$ cat src/rtl/dma_rd_engine.sv
// Host-memory DMA read engine: splits one read command into MRd TLPs bounded by max-read-request
// and 4 KB pages, tracks tags until completion. Define DMA_RD_TIMEOUT_EN for the drain timeout.
module dma_rd_engine #(
    parameter int unsigned DATA_WIDTH     = 256,
    parameter int unsigned NUM_TAGS       = 32,
    parameter int unsigned TAG_BASE       = 0,
    parameter int unsigned TIMEOUT_CYCLES = 65536
) (
    input  logic                  user_clk,
    input  logic                  user_reset_p,
    input  logic                  cmd_valid,
    output logic                  cmd_ready,
    input  logic [63:0]           cmd_addr,
    input  logic [15:0]           cmd_dw_len,
    input  logic [2:0]            cfg_max_read_req,
    output logic                  rq_valid,
    input  logic                  rq_ready,
    output logic [3:0]            rq_type,
    output logic [63:0]           rq_addr,
    output logic [10:0]           rq_payload_dw_count,
    output logic [7:0]            rq_tag,
    output logic [2:0]            rq_tc,
    output logic                  rq_payload_sop,
    output logic                  rq_payload_last,
    output logic [DATA_WIDTH-1:0] rq_payload,
    input  logic                  rc_valid,
    input  logic [7:0]            rc_tag,
    input  logic                  rc_request_completed,
    input  logic [3:0]            rc_err_code,
    output logic                  busy,
    output logic                  done,
    output logic                  err_cpl,
    output logic                  err_timeout,
    output logic [5:0]            outstanding
);

    typedef enum logic [2:0] {IDLE, CALC, ISSUE, DRAIN, DONE} state_t;
    state_t state, state_n;

    logic [63:0]         addr_q;
    logic [15:0]         remaining;
    logic [15:0]         rem_after;
    logic [7:0]          tag_idx;
    logic [NUM_TAGS-1:0] bitmap, bitmap_n;
    logic [2:0]          cfg_sat;
    logic [16:0]         maxdw, bnd, chunk;
    logic                have_free;
    logic [7:0]          free_idx;
    logic [7:0]          rc_rel;
    logic                free_hit;
    logic                accept, alloc, tmo_hit;
    logic [5:0]          pop;
    logic                unused_ok;

    assign rq_type         = 4'b0000;
    assign rq_tc           = '0;
    assign rq_payload_sop  = 1'b1;
    assign rq_payload_last = 1'b1;
    assign rq_payload      = '0;

    assign accept    = cmd_valid && cmd_ready;
    assign alloc     = rq_valid && rq_ready;
    assign rem_after = remaining - {5'd0, rq_payload_dw_count};
    assign rc_rel    = rc_tag - 8'(TAG_BASE);

    // Chunk = min(remaining, max read request, distance to the next 4 KB page).
    always_comb begin
        cfg_sat = (cfg_max_read_req > 3'd5) ? 3'd5 : cfg_max_read_req;
        maxdw   = 17'd32 << cfg_sat;
        bnd     = 17'd1024 - {7'd0, addr_q[11:2]};
        chunk   = {1'b0, remaining};
        if (maxdw < chunk) chunk = maxdw;
        if (bnd < chunk) chunk = bnd;
    end

    always_comb begin
        have_free = 1'b0;
        free_idx  = '0;
        for (int unsigned i = NUM_TAGS; i > 0; i--) begin
            if (!bitmap[i-1]) begin
                have_free = 1'b1;
                free_idx  = 8'(i - 1);
            end
        end
    end

    // Free only tags that are in range and actually busy; stale or foreign tags fall through.
    always_comb begin
        bitmap_n = bitmap;
        free_hit = 1'b0;
        for (int unsigned i = 0; i < NUM_TAGS; i++) begin
            if (alloc && tag_idx == 8'(i)) bitmap_n[i] = 1'b1;
            if (rc_valid && rc_request_completed && rc_rel == 8'(i) && bitmap[i]) begin
                bitmap_n[i] = 1'b0;
                free_hit    = 1'b1;
            end
        end
        if (tmo_hit) bitmap_n = '0;
        pop = '0;
        for (int unsigned i = 0; i < NUM_TAGS; i++) pop = pop + 6'(bitmap_n[i]);
    end

    always_ff @(posedge user_clk) begin
        if (user_reset_p) state <= IDLE;
        else              state <= state_n;
    end

    always_comb begin
        state_n   = state;
        cmd_ready = (state == IDLE);
        busy      = (state != IDLE);
        rq_valid  = (state == ISSUE);
        case (state)
            IDLE:  if (accept) state_n = (cmd_dw_len == 16'd0) ? DONE : CALC;
            CALC:  if (have_free) state_n = ISSUE;
            ISSUE: if (rq_ready) state_n = (rem_after == 16'd0) ? DRAIN : CALC;
            DRAIN: if (bitmap == '0 || tmo_hit) state_n = DONE;
            DONE:  state_n = IDLE;
            default: state_n = IDLE;
        endcase
    end

    always_ff @(posedge user_clk) begin
        if (user_reset_p) begin
            addr_q              <= '0;
            remaining           <= '0;
            tag_idx             <= '0;
            bitmap              <= '0;
            outstanding         <= '0;
            rq_addr             <= '0;
            rq_payload_dw_count <= '0;
            rq_tag              <= '0;
            done                <= 1'b0;
            err_cpl             <= 1'b0;
        end else begin
            done        <= (state == DONE);
            bitmap      <= bitmap_n;
            outstanding <= pop;
            if (accept) begin
                addr_q    <= {cmd_addr[63:2], 2'b00};
                remaining <= cmd_dw_len;
                err_cpl   <= 1'b0;
            end
            if (state == CALC && have_free) begin
                rq_addr             <= addr_q;
                rq_payload_dw_count <= chunk[10:0];
                tag_idx             <= free_idx;
                rq_tag              <= 8'(TAG_BASE) + free_idx;
            end
            if (alloc) begin
                addr_q    <= addr_q + {51'd0, rq_payload_dw_count, 2'b00};
                remaining <= rem_after;
            end
            if (rc_valid && rc_err_code != 4'd0) err_cpl <= 1'b1;
        end
    end

`ifdef DMA_RD_TIMEOUT_EN
    logic [31:0] tmo_cnt;

    assign tmo_hit   = (state == DRAIN) && (tmo_cnt == 32'(TIMEOUT_CYCLES - 1));
    assign unused_ok = ^cmd_addr[1:0];

    always_ff @(posedge user_clk) begin
        if (user_reset_p) begin
            tmo_cnt     <= '0;
            err_timeout <= 1'b0;
        end else begin
            if (accept)  err_timeout <= 1'b0;
            if (tmo_hit) err_timeout <= 1'b1;
            if ((state != DRAIN && state_n == DRAIN) || free_hit) tmo_cnt <= '0;
            else if (tmo_cnt != '1)                               tmo_cnt <= tmo_cnt + 32'd1;
        end
    end
`else
    assign tmo_hit     = 1'b0;
    assign err_timeout = 1'b0;
    assign unused_ok   = ^{cmd_addr[1:0], free_hit, 1'(TIMEOUT_CYCLES % 2)};
`endif

endmodule

$ cat config.mk
export PLATFORM = ihp-sg13g2
export DESIGN_NAME = dma_rd_engine
export DESIGN_NICKNAME = d
export VERILOG_FILES = /design/src/rtl/dma_rd_engine.sv
export SDC_FILE = /design/constraint.sdc
export NUM_CORES = 1
export LEC_CHECK = 0
export BUFFER_PORTS_ARGS = -buffer_cell sg13g2_buf_1
export CAP_MARGIN = 40
export CORE_MARGIN = 22
export CORE_UTILIZATION = 50
export CTS_CLUSTER_SIZE = 4
export DETAILED_ROUTE_END_ITERATION = 7
export PLACE_DENSITY = 0.79
export SYNTH_ARGS = -nofsm -noshare
export SYNTH_HDL_FRONTEND = slang
export SYNTH_SLANG_ARGS = --single-unit
$ cat constraint.sdc
create_clock -name user_clk -period 8.5 [get_ports user_clk]
set_input_delay 1.275 -clock user_clk [delete_from_list [all_inputs] [get_ports user_clk]]
set_output_delay 1.275 -clock user_clk [all_outputs]
set_load 0.02 [all_outputs]
After elaboration in Yosys (flattened, before gate mapping)
Cells that the tools add are included.

Shift operators: 1. Mux-type cells: 144. Add/subtract/negate cells: 34. Magnitude comparators: 3. Reduce and logical (&&, ||, !) cells: 112. Equality and inequality tests: 70.

Operators by type and width (count): 8-bit by 5-bit equality test with 1-bit output (second input constant) (32); 8-bit 2-to-1 mux (31); 6-bit by 1-bit adder with 6-bit output (26); 8-bit by 4-bit equality test with 1-bit output (second input constant) (16); 64-bit 2-to-1 mux (2); 1-bit logical AND (101); 1-bit 2-to-1 mux (98); 64-bit by 13-bit adder with 64-bit output (1); 8-bit by 3-bit equality test with 1-bit output (second input constant) (8); 8-bit by 2-bit equality test with 1-bit output (second input constant) (4); 16-bit logical NOT (2); 32-bit logical NOT (1); 16-bit 2-to-1 mux (2); 3-bit 2-to-1 mux (6); 17-bit by 16-bit < comparator with 1-bit output (1); 17-bit < comparator (1); 17-bit 2-to-1 mux (1); 6-bit by 3-bit << shifter with 17-bit output (first input constant) (1); 8-bit by 1-bit equality test with 1-bit output (second input constant) (2); 8-bit logical NOT (2); 16-bit by 11-bit subtractor with 16-bit output (1); 3-bit case mux with 4 select lines (1); 11-bit by 10-bit subtractor with 12-bit output (first input constant) (1); 11-bit 2-to-1 mux (1); other kinds (18) (22).

Logic and storage cells: 374. Output and inout bits: 360. Input port bits: 101. Bits in registers: 206.

Depth between registers and ports, before layout
Gate-level depths: netlist of the first run.

Depth in word-level cells: 36. Mapped depth: 22. Depth with buffers taken out: 16.

Least setup slack after synthesis of the first run
No wires, ideal clock.

Path kind: in2reg. From: in rc_tag[4]. To: reg outstanding[3]. Slack: 4.556 ns. Buffers on the path: 5. Stages: 21. Setup time: 0.122 ns. Data arrival time: 3.822 ns. Cells stage by stage: buf_2 nor4_2 buf_4 nand4_1 a22oi_1 buf_2 xnor2_1 xnor2_1 buf_4 mux2_1 and2_1 buf_2 xor2_1 nand3_1 a21o_1 a221oi_1 xnor2_1 o21ai_1 a21oi_2 o21ai_1 mux2_1.

Cells in the longest elaborated chain, start to end: 35.

RTL lines: start, declared (line 27) `input logic [7:0] rc_tag,`; 8-bit by 1-bit equality test with 1-bit output / 8-bit logical NOT (equally long branches) (line 93) `if (rc_valid && rc_request_completed && rc_rel == 8'(i) && bitmap[i]) begin`; 1-bit logical AND (2 in series) (line 93); 1-bit 2-to-1 mux (line 93); 1-bit by 1-bit adder with 2-bit output (line 100) `for (int unsigned i = 0; i < NUM_TAGS; i++) pop = pop + 6'(bitmap_n[i]);`; 2-bit by 1-bit adder with 3-bit output (line 100); 3-bit by 1-bit adder with 4-bit output (line 100); 4-bit by 1-bit adder with 5-bit output (line 100); 5-bit by 1-bit adder with 6-bit output (line 100); 6-bit by 1-bit adder with 6-bit output (25 in series) (line 100); 6-bit by 1-bit adder with 6-bit output * (line 100); end signal, assigned (line 138) `outstanding <= pop;`; end, declared (line 34) `output logic [5:0] outstanding`.

Every way passes the cells marked *; elsewhere a longest branch is shown, timed or not. A chain may end at the register's enable or synchronous reset.

Worst setup path after layout of the first run
From: in rq_ready. To: reg outstanding[3].

Cells in the longest elaborated chain, start to end: 35.

RTL lines: start, declared (line 17) `input logic rq_ready,`; 1-bit logical AND * (line 62) `assign alloc = rq_valid && rq_ready;`; 1-bit logical AND (line 92) `if (alloc && tag_idx == 8'(i)) bitmap_n[i] = 1'b1;`; 1-bit 2-to-1 mux (line 92); 1-bit 2-to-1 mux (line 93); 1-bit by 1-bit adder with 2-bit output (line 100); 2-bit by 1-bit adder with 3-bit output (line 100); 3-bit by 1-bit adder with 4-bit output (line 100); 4-bit by 1-bit adder with 5-bit output (line 100); 5-bit by 1-bit adder with 6-bit output (line 100); 6-bit by 1-bit adder with 6-bit output (25 in series) (line 100); 6-bit by 1-bit adder with 6-bit output * (line 100).

Marks and branches as above.

==> results of run 1 <==
## placed cells by master, fill, tap and decap left out, types with 7 or more instances in the layout
cell	n
sg13g2_buf_1	302
sg13g2_tielo	269
sg13g2_nand2_1	229
sg13g2_tiehi	201
sg13g2_dfrbpq_1	199
sg13g2_a21oi_1	193
sg13g2_nor2_1	172
sg13g2_o21ai_1	133
sg13g2_inv_1	77
sg13g2_nor3_1	68
sg13g2_a22oi_1	64
sg13g2_nand3_1	63
sg13g2_and2_1	56
sg13g2_xnor2_1	56
sg13g2_a221oi_1	43
sg13g2_buf_8	33
sg13g2_nand4_1	30
sg13g2_a21o_1	30
sg13g2_nor2b_1	28
sg13g2_nor4_1	27
sg13g2_nand2b_1	24
sg13g2_or2_1	22
sg13g2_mux2_1	21
sg13g2_xor2_1	20
sg13g2_buf_16	16
sg13g2_nand3b_1	15
sg13g2_and3_1	13
sg13g2_and4_1	11
sg13g2_or3_1	7
sg13g2_or4_1	7
## power breakdown
part	internal (W)	switching, W
Clock	0.000562	0.000297
Combinational	0.000172	0.000369
Sequential	0.00136	0.0000547
Total	0.00210	0.000720
## worst min-delay path, delay by kind of cell (launching register included)
family          cells  cell delay [ps]
simple gates        1               30
flops               1              170
compound gates      1               50
## state kept, by name, indices dropped and copies added (netlist names)
| name | cells |
|---|---|
| tag_idx | 5 |
| remaining | 16 |
| rq_addr | 62 |
| state | 3 |
| outstanding | 6 |
| rq_payload_dw_count | 11 |
| err_cpl | 1 |
| addr_q | 62 |
| bitmap | 32 |
| done | 1 |
## cell type report
type / count / area, sq um / share of cell area [%]
Clock buffer: 49 / 1500 / 4.97
Clock inverter: 7 / 38.1 / 0.126
Inverter: 72 / 396 / 1.31
Multi-Input combinational cell: 1345 / 13000 / 42.9
Sequential cell: 199 / 9750 / 32.2
Tie cell: 470 / 3410 / 11.3
Timing Repair Buffer: 302 / 2190 / 7.24
## per-stage QoR
step                      instances  hold WS (ps)  total power (W)  utilization (%)
after global placement         2388           283          0.00193             53.5
after CTS                      2444           297          0.00281             56.4
after global routing           2444           302          0.00293             56.4
final                          2444           295          0.00282             56.4
after floorplan                2610           282          0.00185                -
after detailed placement       2388           290          0.00195             53.5
## worst paths after layout
check	from	to	slack, ps
min	rq_addr[14]	rq_addr[14]	290
max	rq_ready	outstanding[3]	3820
max reg2reg	state[0]	outstanding[3]	4440
min reg2reg	rq_addr[14]	rq_addr[14]	290
## logic make-up (layout without fill, tap and decap cells)
logic type	count (synthesis)	count (layout)	synth area share (%)
compound gates	464	464	17.2
xor+xnor	76	76	4.05
buf+inv	596	430	16.5
flops	199	199	35.8
mux	22	22	1.54
other cells	2	470	0.0533
simple gates	783	783	24.9
## per-layer routing
layer / part of all wire [%] / vias up / routed length (um)
Metal5: 0.049 / - / 33
Metal4: 5.9 / 6 / 3990
Metal3: 45 / 609 / 30000
Metal2: 49 / 6387 / 33100
Metal1: - / 7164 / -
==> run summary, run 1 <==
### Setup path
• 8 — maximum fanout along the worst path
• XOR/XNOR gates — family with the most delay on the worst path
• input pin to flop — critical path class
• 660 ps — slowest cell delay on critical path
• 8760 ps — Worst Path Required
• buf_1 -> nand2b_2 -> nor4_1 -> a22oi_1 -> xnor2_1 -> xnor2_1 -> xnor2_1 -> xnor2_1 -> mux2_1 -> a221oi_1 -> xnor2_1 -> xnor2_1 -> xnor2_1 -> o21ai_1 -> a21oi_2 -> o21ai_1 -> mux2_1 — crit-path cells
• 17 — count of cell instances traversed by the critical path
• 16 — number of cells on the worst reg-to-reg path
• 1 — buffers plus inverters on the worst setup path
• sg13g2_xnor2_1 — dominant cell type by count on the critical path
• 4940 ps — data arrival time at the worst-slack endpoint
• input pin — kind of start point of the critical path
• sg13g2_nor4_1 — slowest stage cell, crit path
• flop — endpoint type of the worst setup path

### Route
• 27.5 um — per-cell routed wire length
• 0 — Antenna Nets Post-Route
• 5 — Initial DRT Pass Iterations
• 5.80 — average vias per placed instance
• 1085 — number of DRC markers after the initial detailed-route iteration
• 67200 um — Final Routed Wirelength
• 0 — number of design rule violations left after detail routing
• 14166 — total vias in the final route

### Global route
• 0 — antenna violations before repair
• 0 — overflow left after global routing
• 17.9% — fraction of Metal3 tracks used by global routing
• 11.2% — gr usage total
• 101000 um — first-pass GRT wire length
• 0.729% — fraction of Metal4 tracks used by global routing
• 17 — maximum number of pins on one net before global-route repair
• 14084 — vias in the first global route
• 27.1% — global routing usage on Metal2
• Metal2 — layer with the highest usage

### Power
• 1580 nW — static leakage power
• 0.00222 V — Max rail drop VDD
• 93.2 nW/um^2 — power density of the placed cells

### Synth
• sg13g2_dfrbpq_1 (36%), sg13g2_buf_1 (13%), sg13g2_a21oi_1 (6.4%), sg13g2_nand2_1 (6.1%), sg13g2_nor2_1 (4.6%) — Synth area leaders
• sg13g2_dfrbpq_1 — prevailing post-synth register cell
• sg13g2_dfrbpq_1 — cell taking the most area after synthesis
• sg13g2_buf_1 (476), sg13g2_nand2_1 (229), sg13g2_dfrbpq_1 (199), sg13g2_a21oi_1 (193), sg13g2_nor2_1 (172) — Post-synth top cells
• 199 — number of flip-flops and latches in the synthesized netlist
• 35.8% — part of the Yosys area used for sequential elements
• 1 — Synth warnings
• 27200 sq um — post-synth design cell area
• 35.8% — top cell type's share of synthesized area
• 41 — library cells used by synthesis
• 12.7 sq um — synthesized area divided by synthesized cell count
• 2142 — number of instances in the synthesized netlist
• sg13g2_buf_1 — dominant cell by count in the synthesized netlist

### Timing
• 55.1% — crit share post-route
• 1 — max-fanout violation count
• 214 MHz — Fmax
• 0 — total of endpoints with negative setup slack in the final report
• false — setup repair after global routing missed its margin
• 3820 ps — worst-case setup margin in the final layout
• 18.6 ps — Clock Skews
• 0 — final-report max-slew violation count
• 0 — number of hold-slack violations in the final timing report
• 65.9% — headroom to the max-slew limit
• 4680 ps — final critical-path required period
• 856 ps — worst-margin pin slew
• 0 ps — Total Neg Setup Slack

### Run
• 0 — number of maximum-capacitance constraint violations

### Floorplan
• 277 um — die width
• 277 um — vertical extent of the die
• 461 — count of boundary I/O pins
• 0 — Tap Cells
• 53700 sq um — Core Footprint
• 50.7% — starting density of the core
• 76900 sq um — Total Die Area
• 61 — number of cell rows

### Hold path
• 2 — Hold Path Depth
• flop to flop — Worst Hold Class

### Placed design
• 55500 um — sum of net half-perimeters after detailed placement
• 3530 ps — worst slack after detailed placement
• 187 — count of buffers from port buffering
• 28700 sq um — standard cell area after detailed placement
• 0.671 — gpl congestion

### Clock tree
• 3 — buffer levels on the longest clock path
• sg13g2_buf_8 — root cell of the clock tree
• built — TritonCTS clock tree
• 0 — post-CTS setup repair buffer count
• 390 ps — Clock Latency Late Sink
• 199 — CTS sink count
• 5 — H-tree Lvls
• 0 — Gates resized, CTS repair
• 0 — hold bufs inserted after CTS
• 30 ps — CTS clock-pin slew for the worst setup and hold paths
• 49 — CTS buffer count

### Final layout
• 11.1% — area growth from synthesis to layout
• 2.58% — layout cell share with drive strength beyond 1
• 0 — # diodes
• 3018 — fillers
• 2540 — final net count
• 30300 sq um — post-route design area

### Outcome
• max-fanout violations — violations in the final reports
• finished with violations — run status

No activity file was read; power rests on OpenSTA's default activity.
==> run 2: changes to the inputs <==
- clock period: 8.5 -> 4.46 ns (I/O delays scaled with it)
==> run summary, run 2 (synthesis gave the netlist of run 1 again) <==
### Outcome
• finished with violations — run status
• max-fanout violations — violations in the final reports

### Setup path
• 17 — number of cells on the worst reg-to-reg path, +1
• flop to flop — critical path class
• flop — endpoint type of the worst setup path
• outstanding[3] — r2r endpoint
• flop — kind of start point of the critical path
• 4050 ps — data arrival time at the worst-slack endpoint, -890 ps
• 4720 ps — Worst Path Required, -4040 ps
• 470 ps — slowest cell delay on critical path, -190 ps
• 6 — maximum fanout along the worst path, -2
• sg13g2_nor4_1 — slowest stage cell, crit path
• XOR/XNOR gates — family with the most delay on the worst path
• sg13g2_xnor2_1 — dominant cell type by count on the critical path
• state[1] — launch point of the worst reg-to-reg path
• 670 ps — register-to-register setup slack, -3770 ps
• 1 — buffers plus inverters on the worst setup path, unchanged
• buf_1 -> nand2b_2 -> nor4_1 -> a22oi_1 -> xnor2_1 -> xnor2_1 -> xnor2_1 -> xnor2_1 -> mux2_1 -> a221oi_1 -> xnor2_1 -> xnor2_1 -> xnor2_1 -> o21ai_1 -> nand3_1 -> o21ai_1 -> mux2_1 — crit-path cells

### Timing
• 0 — number of hold-slack violations in the final timing report, unchanged
• 640 ps — worst-margin pin slew, -216 ps
• 0 — final-report max-slew violation count, unchanged
• 264 MHz — Fmax
• 74.5% — headroom to the max-slew limit, +8.6 points
• 3790 ps — final critical-path required period
• 0 — total of endpoints with negative setup slack in the final report, unchanged
• 0 ps — Total Neg Setup Slack, unchanged
• 85.1% — crit share post-route
• 15.4 ps — Clock Skews, -3.24 ps
• 1 — max-fanout violation count, unchanged
• false — setup repair after global routing missed its margin

### Power
• 25.9% — switching part of the total, +0.37 points
• 19.3% — combinational cell fraction of total power, about the same
• 178 nW/um^2 — power density of the placed cells, +91%
• 0.00421 V — Max rail drop VDD, +90%
• 0.00140 W — switching power, +94%
• 30.6% — clock network fraction of total power, about the same
• 50.0% — sequential group share of total power, -0.3 points
• 0.00540 W — sum of internal, switching and leakage power, +92%
• 1590 nW — static leakage power, +0.47%
• 0.00400 W — internal power of the cells, +91%

### Hold path
• flop to flop — Worst Hold Class
• 2 — Hold Path Depth, unchanged
• rq_addr[30] — endpoint of the worst hold path
• rq_addr[30] — Hold Crit Start

### Route
• 0 — Antenna Nets Post-Route, unchanged
• 14401 — total vias in the final route, +1.7%
• 27.9 um — per-cell routed wire length, +1.6%
• 68400 um — Final Routed Wirelength, +1.8%
• 5 — Initial DRT Pass Iterations, unchanged
• 5.88 — average vias per placed instance, +1.4%
• 980 — number of DRC markers after the initial detailed-route iteration, -9.7%
• 0 — number of design rule violations left after detail routing, unchanged

### Placed design
• 56500 um — sum of net half-perimeters after detailed placement, +1.8%
• 0.668 — gpl congestion, -0.39%
• 28800 sq um — standard cell area after detailed placement, +0.15%
• 2394 — number of instances in the placed design, +0.25%
• 187 — count of buffers from port buffering, unchanged

### Final layout
• 56.4% — utilization after layout, +0.081 points
• sg13g2_buf_1 — most frequent standard cell in the layout excluding fill and tap cells
• 2.57% — layout cell share with drive strength beyond 1, -0.0063 points
• 30300 sq um — post-route design area, +0.14%
• 2450 — Cell Count, Final, Fillers Out, +0.25%
• 0 — # diodes, unchanged
• 11.3% — area growth from synthesis to layout
• addr_q: 62 flops, rq_addr: 62 flops, bitmap: 32 flops — biggest regs
• 2546 — final net count, +0.24%
• sg13g2_buf_1 (308), sg13g2_tielo (269), sg13g2_nand2_1 (229) — leading cell types in the layout, fill and taps excluded
• 2971 — fillers, -1.6%

### Clock tree
• 5 — H-tree Lvls, unchanged
• 30 ps — CTS clock-pin slew for the worst setup and hold paths, about the same
• 0 — Gates resized, CTS repair, unchanged
• 0 — hold bufs inserted after CTS, unchanged
• 49 — CTS buffer count, unchanged
• 0 — post-CTS setup repair buffer count, unchanged
• 199 — CTS sink count, unchanged
• built — TritonCTS clock tree
• 390 ps — Clock Latency Late Sink, about the same
• sg13g2_buf_8 — root cell of the clock tree
• 3 — buffer levels on the longest clock path, unchanged

### Global route
• 101000 um — first-pass GRT wire length, +0.76%
• 27.6% — global routing usage on Metal2, +0.45 points
• 18.1% — fraction of Metal3 tracks used by global routing, +0.27 points
• 11.3% — gr usage total, +0.14 points
• 0 — overflow left after global routing, unchanged
• Metal2 — layer with the highest usage
• 17 — maximum number of pins on one net before global-route repair, unchanged
• 0 — antenna violations before repair, unchanged
• 14062 — vias in the first global route, -0.16%
• 0.572% — fraction of Metal4 tracks used by global routing, -0.16 points

### Run
• 0 — number of maximum-capacitance constraint violations, unchanged

### Floorplan
• 61 — number of cell rows, unchanged
• 277 um — die width, unchanged
• 50.7% — starting density of the core, unchanged
• 277 um — vertical extent of the die, unchanged
• 76900 sq um — Total Die Area, unchanged
• 0 — Tap Cells, unchanged
• 53700 sq um — Core Footprint, unchanged
• 461 — count of boundary I/O pins, unchanged

run 2: changes by cell type in the layout (fill, tap and decap cells not counted), sizes merged:
cell / change
buf: +6
run 2: routing by layer:
metal | up-vias | wire length (um)
Metal3 | 616 | 30800
Metal1 | 7175 | -
Metal5 | - | 30
Metal4 | 8 | 3520
Metal2 | 6602 | 34000
run 2: how the worst max path moves through the flow:
stage	from	end	slack, ps	depth (start not counted)
CTS	state[1]	outstanding[3]	680	17
global route	state[1]	outstanding[3]	300	17
global placement	rq_ready	outstanding[3]	560	17
detailed placement	rq_ready	outstanding[3]	410	17
floorplan	rc_tag[4]	outstanding[3]	1120	21
finish	state[1]	outstanding[3]	670	17
run 2: final cells by class:
cell class              count  area, sq um  area share [%]
tie cells                 470         3410            11.3
flip-flops and latches    199         9750            32.2
clock inverters             7         38.1           0.126
repair buffers            308         2240            7.38
inverters                  72          396            1.31
clock buffers              49         1500            4.96
multi-input cells        1345        13000            42.8
run 2: power by group through the flow:
stage | combinational, W | sequential (W) | clock, W
floorplan | 0.000856 | 0.00268 | 0
global placement | 0.000972 | 0.00272 | 0
detailed placement | 0.00100 | 0.00272 | 0
CTS | 0.00101 | 0.00270 | 0.00167
global route | 0.00115 | 0.00272 | 0.00174
finish | 0.00104 | 0.00270 | 0.00165
run 2: stage by stage:
stage                     hold slack, ps  worst slack (ps)
final                                293               666
after global routing                 308               303
after CTS                            298               682
after detailed placement             289               408
after global placement               284               561
after floorplan                      282              1120
run 2: worst register-to-register path: stages, from the launching register on:
cell and delay [ps]:
sg13g2_dfrbpq_1 230, sg13g2_buf_1 160, sg13g2_nand2b_2 110, sg13g2_nor4_1 470, sg13g2_a22oi_1 270, sg13g2_xnor2_1 160, sg13g2_xnor2_1 190, sg13g2_xnor2_1 140
sg13g2_xnor2_1 320, sg13g2_mux2_1 250, sg13g2_a221oi_1 180, sg13g2_xnor2_1 140, sg13g2_xnor2_1 200, sg13g2_xnor2_1 210, sg13g2_o21ai_1 220, sg13g2_nand3_1 150
sg13g2_o21ai_1 100, sg13g2_mux2_1 190
==> run 3: changes to the inputs <==
- CORE_UTILIZATION: 50 -> 32
- PLACE_DENSITY: 0.79 -> 0.55
==> run summary, run 3 (synthesis gave the netlist of run 1 again) <==
### Floorplan
• 336 um — die width, +21%
• 336 um — vertical extent of the die, +21%
• 83700 sq um — Core Footprint, +56%
• 0 — Tap Cells, unchanged
• 76 — number of cell rows, +25%
• 113000 sq um — Total Die Area, +46%
• 32.5% — starting density of the core, -18 points
• 461 — count of boundary I/O pins, unchanged

### Global route
• 14030 — vias in the first global route, -0.23%
• 0 — antenna violations before repair, unchanged
• 17 — maximum number of pins on one net before global-route repair, unchanged
• 0 — overflow left after global routing, unchanged
• 8.11% — gr usage total, -3.2 points
• 103000 um — first-pass GRT wire length, +1.6%

### Setup path
• 350 ps — slowest cell delay on critical path, -120 ps
• 750 ps — register-to-register setup slack, +80 ps
• buf_1 -> nor4_2 -> buf_1 -> nand4_1 -> a22oi_1 -> xnor2_1 -> xnor2_1 -> mux2_1 -> and2_1 -> xor2_1 -> nand3_1 -> a21o_1 -> a221oi_1 -> xnor2_1 -> o21ai_1 -> a21oi_2 -> o21ai_1 -> mux2_1 — crit-path cells
• 4010 ps — data arrival time at the worst-slack endpoint, -40 ps
• state[1] — launch point of the worst reg-to-reg path
• outstanding[3] — crit path capture
• sg13g2_xnor2_1 — dominant cell type by count on the critical path
• outstanding[3] — r2r endpoint
• sg13g2_xnor2_1 — slowest stage cell, crit path
• 4640 ps — Worst Path Required, -80 ps
• rc_tag[6] — Worst setup startpoint
• 18 — count of cell instances traversed by the critical path, +1
• 17 — number of cells on the worst reg-to-reg path, unchanged
• flop — endpoint type of the worst setup path
• 2 — buffers plus inverters on the worst setup path, +1
• input pin to flop — critical path class
• compound AO/OA/AOI/OAI gates — family with the most delay on the worst path
• 6 — maximum fanout along the worst path, unchanged
• input pin — kind of start point of the critical path

### Final layout
• 0 — # diodes, unchanged
• 2.61% — layout cell share with drive strength beyond 1, +0.040 points
• 2547 — final net count, +0.039%
• 5440 — fillers, +83%
• 37.1% — utilization after layout, -19 points
• sg13g2_buf_1 (308), sg13g2_tielo (269), sg13g2_nand2_1 (229) — leading cell types in the layout, fill and taps excluded
• addr_q: 62 flops, rq_addr: 62 flops, bitmap: 32 flops — biggest regs
• 14.0% — area growth from synthesis to layout
• sg13g2_buf_1 — most frequent standard cell in the layout excluding fill and tap cells

### Route
• 0 — Antenna Nets Post-Route, unchanged
• 13779 — total vias in the final route, -4.3%
• 717 — number of DRC markers after the initial detailed-route iteration, -27%
• 5.62 — average vias per placed instance, -4.4%
• 71400 um — Final Routed Wirelength, +4.4%
• 4 — Initial DRT Pass Iterations, -1
• 0 — number of design rule violations left after detail routing, unchanged
• 29.1 um — per-cell routed wire length, +4.3%

### Clock tree
• 199 — CTS sink count, unchanged
• 49 — CTS buffer count, unchanged
• 3 — buffer levels on the longest clock path, unchanged
• built — TritonCTS clock tree
• 20 ps — CTS clock-pin slew for the worst setup and hold paths, about the same
• 320 ps — Clock Latency Late Sink, -70 ps
• 0 — post-CTS setup repair buffer count, unchanged
• sg13g2_buf_16 — root cell of the clock tree
• 5 — H-tree Lvls, unchanged
• 0 — hold bufs inserted after CTS, unchanged
• 0 — Gates resized, CTS repair, unchanged

### Outcome
• finished with violations — run status
• max-fanout violations — violations in the final reports

### Timing
• 0 — final-report max-slew violation count, unchanged
• 85.9% — crit share post-route, +0.85 points
• 476 ps — worst-margin pin slew, -164 ps
• 261 MHz — Fmax, -0.99%
• 3830 ps — final critical-path required period, +38.0 ps
• 81.0% — headroom to the max-slew limit, +6.5 points
• 1 — max-fanout violation count, unchanged
• 0 — number of hold-slack violations in the final timing report, unchanged
• 0 — total of endpoints with negative setup slack in the final report, unchanged
• 0 ps — Total Neg Setup Slack, unchanged
• 26.3 ps — Clock Skews, +10.9 ps
• false — setup repair after global routing missed its margin

### Power
• 0.00367 V — Max rail drop VDD, -13%
• 3400 nW — static leakage power, +110%
• 194 nW/um^2 — power density of the placed cells, +9.1%

### Hold path
• 2 — Hold Path Depth, unchanged
• flop to flop — Worst Hold Class

### Placed design
• 0.621 — gpl congestion, -7.0%
• 58700 um — sum of net half-perimeters after detailed placement, +3.8%
• 187 — count of buffers from port buffering, unchanged

### Run
• 0 — number of maximum-capacitance constraint violations, unchanged

run 3: power breakdown:
group	total (W)	switching (W)	internal (W)
Clock	0.00229	0.000685	0.00160
Sequential	0.00271	0.000107	0.00260
Combinational	0.00104	0.000706	0.000329
run 3: worst min-delay path by stage:
stage | start | endpoint | slack [ps]
3_5_place_dp | rq_addr[26] | rq_addr[26] | 290
2_1_floorplan | addr_q[46] | rq_addr[46] | 280
5_1_grt | rq_addr[34] | rq_addr[34] | 300
4_1_cts | rq_addr[26] | rq_addr[26] | 290
6_report | rq_addr[31] | rq_addr[31] | 290
3_3_place_gp | rq_addr[11] | rq_addr[11] | 280
run 3: area by class of cell:
class / instances / area, sq um / area share, %
multi-input cells: 1345 / 13000 / 41.8
clock inverters: 7 / 38.1 / 0.123
flip-flops and latches: 199 / 9750 / 31.4
tie cells: 470 / 3410 / 11.0
inverters: 72 / 396 / 1.27
repair buffers: 309 / 2240 / 7.23
clock buffers: 49 / 2220 / 7.16
run 3: routing by layer:
| metal | wire (um) | track usage, % |
|---|---|---|
| Metal2 | 35800 | 18.9 |
| Metal3 | 33200 | 13.8 |
| Metal5 | 74 | 0 |
| Metal4 | 2290 | 0.276 |
run 3: metrics by stage:
stage | setup WS, ps | area, sq um | power, W | instances | hold slack [ps]
2_1_floorplan | 1120 | 30600 | 0.00353 | 2610 | 282
3_3_place_gp | 424 | 28800 | 0.00373 | 2395 | 284
5_1_grt | 363 | 31000 | 0.00629 | 2451 | 302
4_1_cts | 720 | 31000 | 0.00606 | 2451 | 295
3_5_place_dp | 414 | 28800 | 0.00375 | 2395 | 289
6_report | 628 | 31000 | 0.00603 | 2451 | 291
run 3: tightest hold or removal path: cells and delay by family, from the launching register on:
kind | cells | cell delay [ps]
compound gates | 1 | 50
flops | 1 | 170
simple gates | 1 | 30
